## src/rtl/div_clk_monitor.sv

```systemverilog
// Divided-clock monitor: samples clk_in in the clk domain, measures its period and
// high time, and reports lock, out-of-tolerance periods and stuck clocks.
module div_clk_monitor #(
  parameter int unsigned CNT_W      = 8,
  parameter int unsigned EXP_PERIOD = 3,
  parameter int unsigned TOL        = 0,
  parameter int unsigned LOCK_CNT   = 4,
  parameter int unsigned TIMEOUT    = 16
) (
  input  logic             clk,
  input  logic             rst,
  input  logic             clk_in,
  input  logic             en,
  input  logic             clr_err,
  output logic [CNT_W-1:0] period,
  output logic [CNT_W-1:0] high_time,
  output logic             valid,
  output logic             locked,
  output logic             err_period,
  output logic             err_stuck
);

  // Good-period counter only has to reach LOCK_CNT.
  localparam int unsigned GoodW = (LOCK_CNT < 1) ? 1 : $clog2(LOCK_CNT + 1);

  // Inclusive acceptance window for a measured period.
  localparam int unsigned PerLo = (EXP_PERIOD > TOL) ? EXP_PERIOD - TOL : 0;
  localparam int unsigned PerHi = EXP_PERIOD + TOL;

  localparam logic [CNT_W-1:0] CntMax     = {CNT_W{1'b1}};
  localparam logic [CNT_W-1:0] CntOne     = CNT_W'(1);
  localparam logic [CNT_W-1:0] TimeoutVal = CNT_W'(TIMEOUT);
  localparam logic [GoodW-1:0] LockVal    = GoodW'(LOCK_CNT);

  typedef enum logic [1:0] {
    StIdle,
    StAcq,
    StMeas,
    StLocked
  } state_e;

  // Synchroniser and edge-detect delay.
  logic s1_q, s2_q, s3_q;
  logic rise;

  state_e           state_q, state_d;
  logic [CNT_W-1:0] pcnt_q, pcnt_d;
  logic [CNT_W-1:0] hcnt_q, hcnt_d;
  logic [GoodW-1:0] good_q, good_d;
  logic [CNT_W-1:0] period_q, period_d;
  logic [CNT_W-1:0] high_q, high_d;
  logic             valid_q, valid_d;
  logic             errp_q, errp_d;
  logic             errs_q, errs_d;

  logic [CNT_W-1:0] pcnt_inc;
  logic [CNT_W-1:0] hcnt_inc;
  logic             good;
  logic             timeout;
  logic             set_errp;
  logic             set_errs;

  assign rise = s2_q & ~s3_q;

  // Counters saturate at all-ones instead of wrapping.
  assign pcnt_inc = (pcnt_q == CntMax) ? pcnt_q : pcnt_q + CntOne;
  assign hcnt_inc = (s2_q && (hcnt_q != CntMax)) ? hcnt_q + CntOne : hcnt_q;

  assign good    = (32'(pcnt_q) >= PerLo) && (32'(pcnt_q) <= PerHi);
  assign timeout = (pcnt_q == TimeoutVal) && !rise;

  // Two-flop synchroniser plus delay flop for rising-edge detection.
  always_ff @(posedge clk or posedge rst) begin
    if (rst) begin
      s1_q <= 1'b0;
      s2_q <= 1'b0;
      s3_q <= 1'b0;
    end else begin
      s1_q <= clk_in;
      s2_q <= s1_q;
      s3_q <= s2_q;
    end
  end

  // Next-state logic for FSM, counters, measurement registers and sticky flags.
  always_comb begin
    state_d  = state_q;
    pcnt_d   = pcnt_q;
    hcnt_d   = hcnt_q;
    good_d   = good_q;
    period_d = period_q;
    high_d   = high_q;
    valid_d  = 1'b0;
    set_errp = 1'b0;
    set_errs = 1'b0;

    unique case (state_q)
      StIdle: begin
        pcnt_d  = '0;
        hcnt_d  = '0;
        good_d  = '0;
        state_d = StAcq;
      end

      StAcq: begin
        if (rise) begin
          // First edge only aligns the counters; the period before it is partial.
          pcnt_d  = CntOne;
          hcnt_d  = CntOne;
          good_d  = '0;
          state_d = StMeas;
        end else if (timeout) begin
          // Clearing lets a still-stuck clock raise a fresh timeout later.
          pcnt_d   = '0;
          hcnt_d   = '0;
          set_errs = 1'b1;
        end else begin
          pcnt_d = pcnt_inc;
          hcnt_d = hcnt_inc;
        end
      end

      StMeas, StLocked: begin
        if (rise) begin
          period_d = pcnt_q;
          high_d   = hcnt_q;
          valid_d  = 1'b1;
          pcnt_d   = CntOne;
          hcnt_d   = CntOne;
          if (!good) begin
            good_d   = '0;
            state_d  = StMeas;
            set_errp = (state_q == StLocked);
          end else if (state_q == StMeas) begin
            good_d = good_q + GoodW'(1);
            if ((good_q + GoodW'(1)) == LockVal) begin
              state_d = StLocked;
            end
          end
        end else if (timeout) begin
          pcnt_d   = '0;
          hcnt_d   = '0;
          good_d   = '0;
          set_errs = 1'b1;
          state_d  = StAcq;
        end else begin
          pcnt_d = pcnt_inc;
          hcnt_d = hcnt_inc;
        end
      end

      default: begin
        state_d = StIdle;
      end
    endcase

    // Disable overrides everything; results and sticky flags are kept.
    if (!en) begin
      state_d  = StIdle;
      pcnt_d   = '0;
      hcnt_d   = '0;
      good_d   = '0;
      period_d = period_q;
      high_d   = high_q;
      valid_d  = 1'b0;
      set_errp = 1'b0;
      set_errs = 1'b0;
    end

    // A new error in the same cycle as clr_err wins.
    errp_d = (errp_q & ~clr_err) | set_errp;
    errs_d = (errs_q & ~clr_err) | set_errs;
  end

  // State, counter and output registers.
  always_ff @(posedge clk or posedge rst) begin
    if (rst) begin
      state_q  <= StIdle;
      pcnt_q   <= '0;
      hcnt_q   <= '0;
      good_q   <= '0;
      period_q <= '0;
      high_q   <= '0;
      valid_q  <= 1'b0;
      errp_q   <= 1'b0;
      errs_q   <= 1'b0;
    end else begin
      state_q  <= state_d;
      pcnt_q   <= pcnt_d;
      hcnt_q   <= hcnt_d;
      good_q   <= good_d;
      period_q <= period_d;
      high_q   <= high_d;
      valid_q  <= valid_d;
      errp_q   <= errp_d;
      errs_q   <= errs_d;
    end
  end

  assign period     = period_q;
  assign high_time  = high_q;
  assign valid      = valid_q;
  assign locked     = (state_q == StLocked);
  assign err_period = errp_q;
  assign err_stuck  = errs_q;

endmodule

```

## config.mk

```make
export PLATFORM = ihp-sg13g2
export DESIGN_NAME = div_clk_monitor
export DESIGN_NICKNAME = d
export VERILOG_FILES = /design/src/rtl/div_clk_monitor.sv
export SDC_FILE = /design/constraint.sdc
export NUM_CORES = 1
export LEC_CHECK = 0
export BUFFER_PORTS_ARGS = -buffer_cell sg13g2_buf_2
export CORE_UTILIZATION = 36
export DETAILED_ROUTE_END_ITERATION = 8
export SLEW_MARGIN = 20
export SYNTH_ARGS = -nofsm -noshare
export SYNTH_HDL_FRONTEND = slang
export SYNTH_SLANG_ARGS = --single-unit
```

## constraint.sdc

```tcl
create_clock -name clk -period 1.45 [get_ports clk]
set_input_delay 0.29 -clock clk [delete_from_list [all_inputs] [get_ports clk]]
set_output_delay 0.29 -clock clk [all_outputs]
set_load 0.02 [all_outputs]
```

# Word level (Yosys, flattened, before mapping)

Index checks and enable logic that the tools add are counted.

Flip-flop bits (word level): 43
Logic and storage cells: 83

Add/subtract/negate cells: 3
$lt $le $gt $ge: 2
Equality and inequality tests: 13
Multiplexer cells: 36
Bitwise logic cells: 7
Reductions and logical operators: 10

Operators by type and width:

| operator                                                                             | count |
|---|---|
| 8-bit 2-to-1 mux                                                                     | 8 |
| 8-bit case mux with 2 select lines                                                   | 2 |
| 3-bit 2-to-1 mux                                                                     | 6 |
| 8-bit by 1-bit adder with 8-bit output (second input constant)                       | 2 |
| 5-bit != test (second input constant)                                                | 3 |
| 2-bit 2-to-1 mux                                                                     | 7 |
| 1-bit 2-to-1 mux                                                                     | 11 |
| 3-bit case mux with 3 select lines                                                   | 1 |
| 8-bit by 5-bit equality test with 1-bit output (second input constant)               | 1 |
| 8-bit equality test (second input constant)                                          | 1 |
| 8-bit by 2-bit greater-or-equal comparator with 1-bit output (second input constant) | 1 |
| 8-bit by 2-bit <= comparator with 1-bit output (second input constant)               | 1 |
| 8-bit != test (second input constant)                                                | 1 |
| 2-bit case mux with 3 select lines                                                   | 1 |
| 3-bit AND reduction                                                                  | 2 |
| 5-bit by 2-bit != test with 1-bit output (second input constant)                     | 1 |
| 2-bit equality test (second input constant)                                          | 2 |
| 4-bit != test (second input constant)                                                | 1 |
| 4-bit AND reduction                                                                  | 1 |
| 3-bit by 1-bit adder with 3-bit output (second input constant)                       | 1 |
| 1-bit bitwise AND                                                                    | 3 |
| 3-bit equality test (second input constant)                                          | 1 |
| 1-bit logical AND                                                                    | 3 |
| 3-bit != test (second input constant)                                                | 1 |
| 7 further kinds                                                                      | 9 |

# Depth between registers and ports, before layout

Gate-level depths: netlist of run 1.

Depth after elaboration: 9
Gate-level depth with buffers: 6
Gate-level depth less buffers: 5

# Least setup slack after synthesis of run 1

OpenSTA, ideal clock, no wires.

Path kind: register to register
Start: register pcnt_q[6]
End: register state_q[0]
Library setup time: 0.121 ns
Arrival time: 0.870 ns
Required time: 1.329 ns
Path slack: 0.458 ns
Cell stages (with the launch flop): 6
Path buffers: 1
Clock period less this slack: 0.992 ns
Path through: dfrbpq_1 nor4_2 and4_1 buf_8 and4_1 nor3_1

Longest elaborated chain between the ends: 6
Elaborated cells on any way between the ends: 13

Ends and longest elaborated chain:

| element                                                                                                                        | line | RTL |
|---|---|---|
| start: declaration                                                                                                             | 47   | `logic [CNT_W-1:0] pcnt_q, pcnt_d;` |
| start signal: assignment                                                                                                       | 189  | `pcnt_q <= pcnt_d;` |
| 8-bit by 2-bit greater-or-equal comparator with 1-bit output or 8-bit by 2-bit <= comparator with 1-bit output (tied branches) | 69   | `assign good = (32'(pcnt_q) >= PerLo) && (32'(pcnt_q) <= PerHi);` |
| 1-bit logical AND                                                                                                              | 69   |  |
| 2-bit 2-to-1 mux                                                                                                               | 130  | `if (!good) begin` |
| 2-bit 2-to-1 mux                                                                                                               | 124  | `if (rise) begin` |
| 2-bit case mux with 3 select lines                                                                                             | 97   | `unique case (state_q)` |
| 2-bit 2-to-1 mux                                                                                                               | 158  | `if (!en) begin` |
| end signal: assignment                                                                                                         | 178  | `state_q <= StIdle;` |
| end signal: assignment                                                                                                         | 188  | `state_q <= state_d;` |
| end: declaration                                                                                                               | 46   | `state_e state_q, state_d;` |

Several ways; a longest one is shown, not always the timed one.
A chain may end at the register's enable or synchronous reset.

# Worst setup path in the final report of run 1

Start: register state_q[0]
End: register hcnt_q[3]

Longest elaborated chain between the ends: 4
Elaborated cells on any way between the ends: 8

Ends and longest elaborated chain:

| element                                                                               | line | RTL |
|---|---|---|
| 2-bit equality test or 2-bit by 1-bit equality test with 1-bit output (tied branches) | 97   |  |
| 3-bit OR reduction (no source line)                                                   | --   |  |
| 8-bit case mux with 2 select lines                                                    | 97   |  |
| 8-bit 2-to-1 mux                                                                      | 158  |  |
| end signal: assignment                                                                | 190  | `hcnt_q <= hcnt_d;` |
| end: declaration                                                                      | 48   | `logic [CNT_W-1:0] hcnt_q, hcnt_d;` |

Several ways; a longest one is shown, not always the timed one.

==> results of run 1 <==
through the flow:
| stage | hold WS, ns | power [mW] | setup slack, ns | area, sq um | cells |
|---|---|---|---|---|---|
| after floorplan | 0.184 | 1.72 | 0.202 | 3610 | 182 |
| after global placement | 0.185 | 1.75 | 0.294 | 3870 | 215 |
| after detailed placement | 0.184 | 1.75 | 0.240 | 3870 | 215 |
| after CTS | 0.135 | 2.25 | 0.277 | 4020 | 229 |
| after global routing | 0.116 | 2.31 | 0.163 | 4020 | 229 |
| final | 0.147 | 2.23 | 0.306 | 4020 | 229 |
worst max path at each step:
stage,slack (ns),startpoint,to
5_1_grt,0.16,state_q[0],hcnt_q[3]
2_1_floorplan,0.20,rst,err_period
3_3_place_gp,0.29,en,hcnt_q[4]
4_1_cts,0.28,state_q[0],hcnt_q[3]
3_5_place_dp,0.24,en,hcnt_q[3]
6_report,0.31,state_q[0],hcnt_q[3]
worst max-delay path: stages (launching register included):
cell and delay [ns]:
dfrbpq_1 0.27, o21ai_1 0.16, nor2_1 0.24, nand2_2 0.19, nor3_1 0.14
registers in the layout (all words and copies together), names as in the netlist:
register,cells
high_time,8
state_q,2
hcnt_q,8
pcnt_q,8
s1_q,1
err_period,1
s3_q,1
period,8
valid,1
good_q,3
err_stuck,1
s2_q,1
logic make-up after synthesis:
| kind of cell | share of synthesized area |
|---|---|
| flops | 0.583 |
| buf+inv | 0.0296 |
| simple gates | 0.233 |
| compound gates | 0.0648 |
| mux | 0.0859 |
| xor+xnor | 0.00402 |
cells in the mapped netlist (2+ instances only):
cell	count	area (sq um)
a21oi_1	11	99.8
and2_1	6	54.4
and3_1	3	38.1
and4_1	5	72.6
buf_4	2	29.0
dfrbpq_1	43	2110
inv_1	7	38.1
mux2_1	16	290
nand2_1	8	58.1
nand2_2	2	21.8
nand2b_1	4	36.3
nand3_1	14	127
nand3b_1	4	50.8
nand4_1	8	87.1
nor2_1	12	87.1
nor2b_1	2	18.1
nor3_1	7	63.5
o21ai_1	12	109
or4_1	3	43.5
layer usage:
| metal | wire length (um) | track usage | vias to the layer above |
|---|---|---|---|
| Metal5 | 2 | 0 | - |
| Metal4 | 167 | 0 | 2 |
| Metal3 | 2880 | 0.0772 | 34 |
| Metal2 | 2790 | 0.118 | 680 |
| Metal1 | - | - | 786 |
layout make-up:
class                           instances  area share
Inverter                                8      0.0113
Sequential cell                        43       0.523
Timing Repair Buffer                   37      0.0784
Clock buffer                            9      0.0325
Multi-Input combinational cell        127       0.348
Clock inverter                          5     0.00676
where the power goes:
part	switching (mW)	internal [mW]	total, mW
combinational	0.0524	0.0324	0.0848
sequential	0.0162	1.63	1.64
clock	0.265	0.238	0.503
==> impl_metrics.toml, run 1 <==
[sta]
setup_violations = 0
rsz0062_at_grt = "no"
timing.fmax_mhz = 874
min_period_over_period = 0.789
maxSlewHeadroom = 0.883
worst_slew_pin_slew_ns = 0.293
min_period_ns = 1.14
drv_fanout = 0
tns_ns = 0
final_max_slew_viol_count = 0
finalHoldViolations = 0
finClkSkew_ns = 0.00352

[cts]
cts_hold_buffers = 0
cts_tree = "done"
clk_pin_slew_ns = 0.04
postCtsSetupRepairBufs = 0
htreeDepth = 3
cts_resized = 0
worstSkewPairLatency_ns = 0.23
cts.path.max_buffers = 2
cts_buffers = 9
cts_sinks = 43
root_buffer = "buf_4"

[logic_synthesis]
synth_cell_types = 32
ys_warn_count = 1
synth-main-ff-cell = "dfrbpq_1"
synth_nets = 187
synth.ff_latch_count = 43
synth.avg_cell_area_sq_um = 19.8
netlist_instances = 182
seq_area_frac_synth = 0.583
synth_area_sq_um = 3610

[floorplanning]
dieArea_sq_um = 18300
fp.dieH_um = 135
coreArea_sq_um = 9810
start_util = 0.368
tap_cells = 0
num_rows = 26
dieWidth_um = 135
io_pins = 25

[worst_setup_path]
crit_type = "reg2reg"
r2r_cells = 4
worst_setup_path_start_kind = "register"
cp.arrival_ns = 1.24
r2r-start = "state_q[0]"
critPathRequiredTime_ns = 1.54
r2r_end = "hcnt_q[3]"
crit_fanout = 8
worstSetupEndpointType = "register"
reg2reg_slack_ns = 0.31

[final_layout]
area_growth_pct = 11.4
layout-drive-gt1-share = 0.183
multi_input_area_sq_um = 1400
register_area_sq_um = 2110
fin_util = 0.410
nets = 231
layout_commonest_cell = "dfrbpq_1"
diodes = 0
mostFrequentLayoutCells = "dfrbpq_1, buf_2, mux2_1"
num-fill-cells = 626

[flow_run]
drv_cap = 0

[place]
gp_congestion = 0.454
dp_hpwl_mm = 4.28
portBuffers = 24

[worst_hold_path]
whs_endpoint = "s1_q"
worstHoldStart = "clk_in"
min_path_cells = 1
hp-class = "in2reg"

[global_route]
grt_pass1_wl_mm = 9.51
track_usage = 0.0477
antenna_found_initial = 0
overflow = 0
grt_pass1_vias = 1578
grt_max_degree = 9

[route]
wl_per_cell_um = 25.5
detail-route-antenna-nets = 0
routed_wl_mm = 5.84
vias_per_cell = 6.56
vias = 1502
drt_pre_antenna_iters = 4
remaining_drc_errors = 0
dr.first_iter.drc_count = 98

[pwr]
p_per_area_nw_per_um2 = 554
ir_drop_uv = 3410
cellLeakagePower_nw = 375

[run_status]
status = "finished, final reports clean"
Note: power is estimated with default switching activity, not from simulation.
==> inputs of run 2 (changes only) <==
==> constraint.sdc (replaced) <==
create_clock -name clk -period 1.1 [get_ports clk]
set_input_delay 0.22 -clock clk [delete_from_list [all_inputs] [get_ports clk]]
set_output_delay 0.22 -clock clk [all_outputs]
set_load 0.02 [all_outputs]
==> run 2 against run 1 <==
Compared with the run above:
- via count rose by 1.5%
- largest cell class unchanged
- first-iteration DRC count shrank 14%
- hold slack worse by 0.066 ns
- clock skew is essentially flat
- worst setup slack got worse by 0.21 ns
- combinational power is 47% higher
- sequential cell count is the same
- die area stayed put
- clock-buffer cell count unchanged
- sequential power increased by 32%
- sequential share of layout area decreased by 2.1 points
- utilization is 1.7 points higher
==> impl_metrics.toml, run 2 (synthesized netlist as in run 1, its figures left out) <==
[sta]
setup_violations = 0
min_period_ns = 1.00
finClkSkew_ns = 0.00318
finalHoldViolations = 0
timing.fmax_mhz = 997
tns_ns = 0
drv_fanout = 0
maxSlewHeadroom = 0.906
final_max_slew_viol_count = 0
rsz0062_at_grt = "no"
worst_slew_pin_slew_ns = 0.235
min_period_over_period = 0.912

[floorplanning]
num_rows = 26
coreArea_sq_um = 9810
tap_cells = 0
dieWidth_um = 135
dieArea_sq_um = 18300
io_pins = 25
start_util = 0.368
fp.dieH_um = 135

[global_route]
use_metal4 = 0
grt_busiest_layer = "Metal2"
grtUsagemetal3 = 0.0772
overflow = 0
antenna_found_initial = 0
grt_pass1_wl_mm = 9.66
grt_use_metal2 = 0.117
grt_max_degree = 9
track_usage = 0.0475
grt_pass1_vias = 1589

[worst_hold_path]
min_path_cells = 1
hp-class = "in2reg"
worstHoldStart = "clk_in"

[route]
detail-route-antenna-nets = 0
remaining_drc_errors = 0
wl_per_cell_um = 23.6
dr.first_iter.drc_count = 84
vias_per_cell = 6.10
routed_wl_mm = 5.91
drt_pre_antenna_iters = 4
vias = 1525

[final_layout]
layout_commonest_cell = "dfrbpq_1"
mostFrequentLayoutCells = "dfrbpq_1, buf_2, buf_1"
layout-drive-gt1-share = 0.196
area_growth_pct = 16.1
num-fill-cells = 617
diodes = 0
nets = 252

[pwr]
swShare = 0.147
combPwrFrac = 0.042
cellLeakagePower_nw = 365
p_seq_frac = 0.736
total_power_mw = 2.94
internal-power_mw = 2.51
power_frac_clock = 0.222
ir_drop_uv = 3570
p_per_area_nw_per_um2 = 701
power_switching_mw = 0.433

[cts]
cts_sinks = 43
cts_tree = "done"
clk_pin_slew_ns = 0.04
cts_hold_buffers = 0
htreeDepth = 3
cts_buffers = 9
worstSkewPairLatency_ns = 0.23
cts.path.max_buffers = 2
root_buffer = "buf_4"

[place]
gp_congestion = 0.464
portBuffers = 24
dp_hpwl_mm = 4.50

[worst_setup_path]
r2r_cells = 4
critPathLaunch = "pcnt_q[5]"
cpPeakStageDelay_ns = 0.28
r2r-start = "pcnt_q[5]"
worst_setup_path_start_kind = "register"
cp.arrival_ns = 1.11
worstSetupEndpointType = "register"
crit_fanout = 7
crit_chain = "nor4_2, and4_2, and4_1, nor3_1"
crit_type = "reg2reg"
cp_slowest_cell = "and4_2"
critPathRequiredTime_ns = 1.21

[flow_run]
drv_cap = 0

[run_status]
status = "finished, final reports clean"
==> run 2: repair_timing <==
| item | in CTS | in global routing |
|---|---|---|
| setup buffers | 0 | 2 |
| endpoints found under the hold margin | 0 | 0 |
| setup endpoints to repair | 0 | 4 |
| gates resized for setup | 0 | 2 |
==> run 2: power by group through the flow <==
stage,clock [mW],combinational (mW),sequential [mW]
6_report,0.653,0.125,2.16
5_1_grt,0.738,0.140,2.16
4_1_cts,0.673,0.127,2.16
3_5_place_dp,0,0.125,2.19
3_3_place_gp,0,0.122,2.19
2_1_floorplan,0,0.0692,2.19
==> run 2: worst paths after layout <==
| path | to | slack (ns) |
|---|---|---|
| setup / recovery | state_q[0] | 0.1 |
| hold / removal | s1_q | 0.08 |
| setup reg to reg | state_q[0] | 0.1 |
| hold reg to reg | s2_q | 0.21 |
| max in group asynchronous | high_time[6] | 0.46 |
| min in group asynchronous | period[2] | 0.26 |
==> run 2: cell type report <==
class,instances,area (sq um),share of cell area
clock buffers,9,131,0.0311
repair buffers,58,483,0.115
flip-flops and latches,43,2110,0.502
clock inverters,5,27.2,0.00649
inverters,8,47.2,0.0112
multi-input cells,127,1400,0.334
==> run 2: critical path: cells and delay by family, from the launching register on <==
family,cells,cell delay (ns)
simple gates,4,0.71
flops,1,0.18
==> run 2: layer usage <==
| metal | share of wire | up-vias | routed length [um] |
|---|---|---|---|
| Metal5 | 0 | - | 0 |
| Metal4 | 0.011 | 0 | 63 |
| Metal3 | 0.47 | 18 | 2810 |
| Metal2 | 0.51 | 680 | 3040 |
| Metal1 | - | 827 | - |
==> run 2: metrics by stage <==
step	worst slack (ns)	area, sq um	std cells	utilization	hold WS (ns)
after floorplan	0.108	3610	182	-	0.184
after global placement	0.0892	4000	233	0.408	0.185
after detailed placement	0.0713	4010	234	0.409	0.193
after CTS	0.0532	4170	248	0.425	0.0742
after global routing	0.00466	4190	250	0.428	0.0539
final	0.0973	4190	250	0.428	0.0806
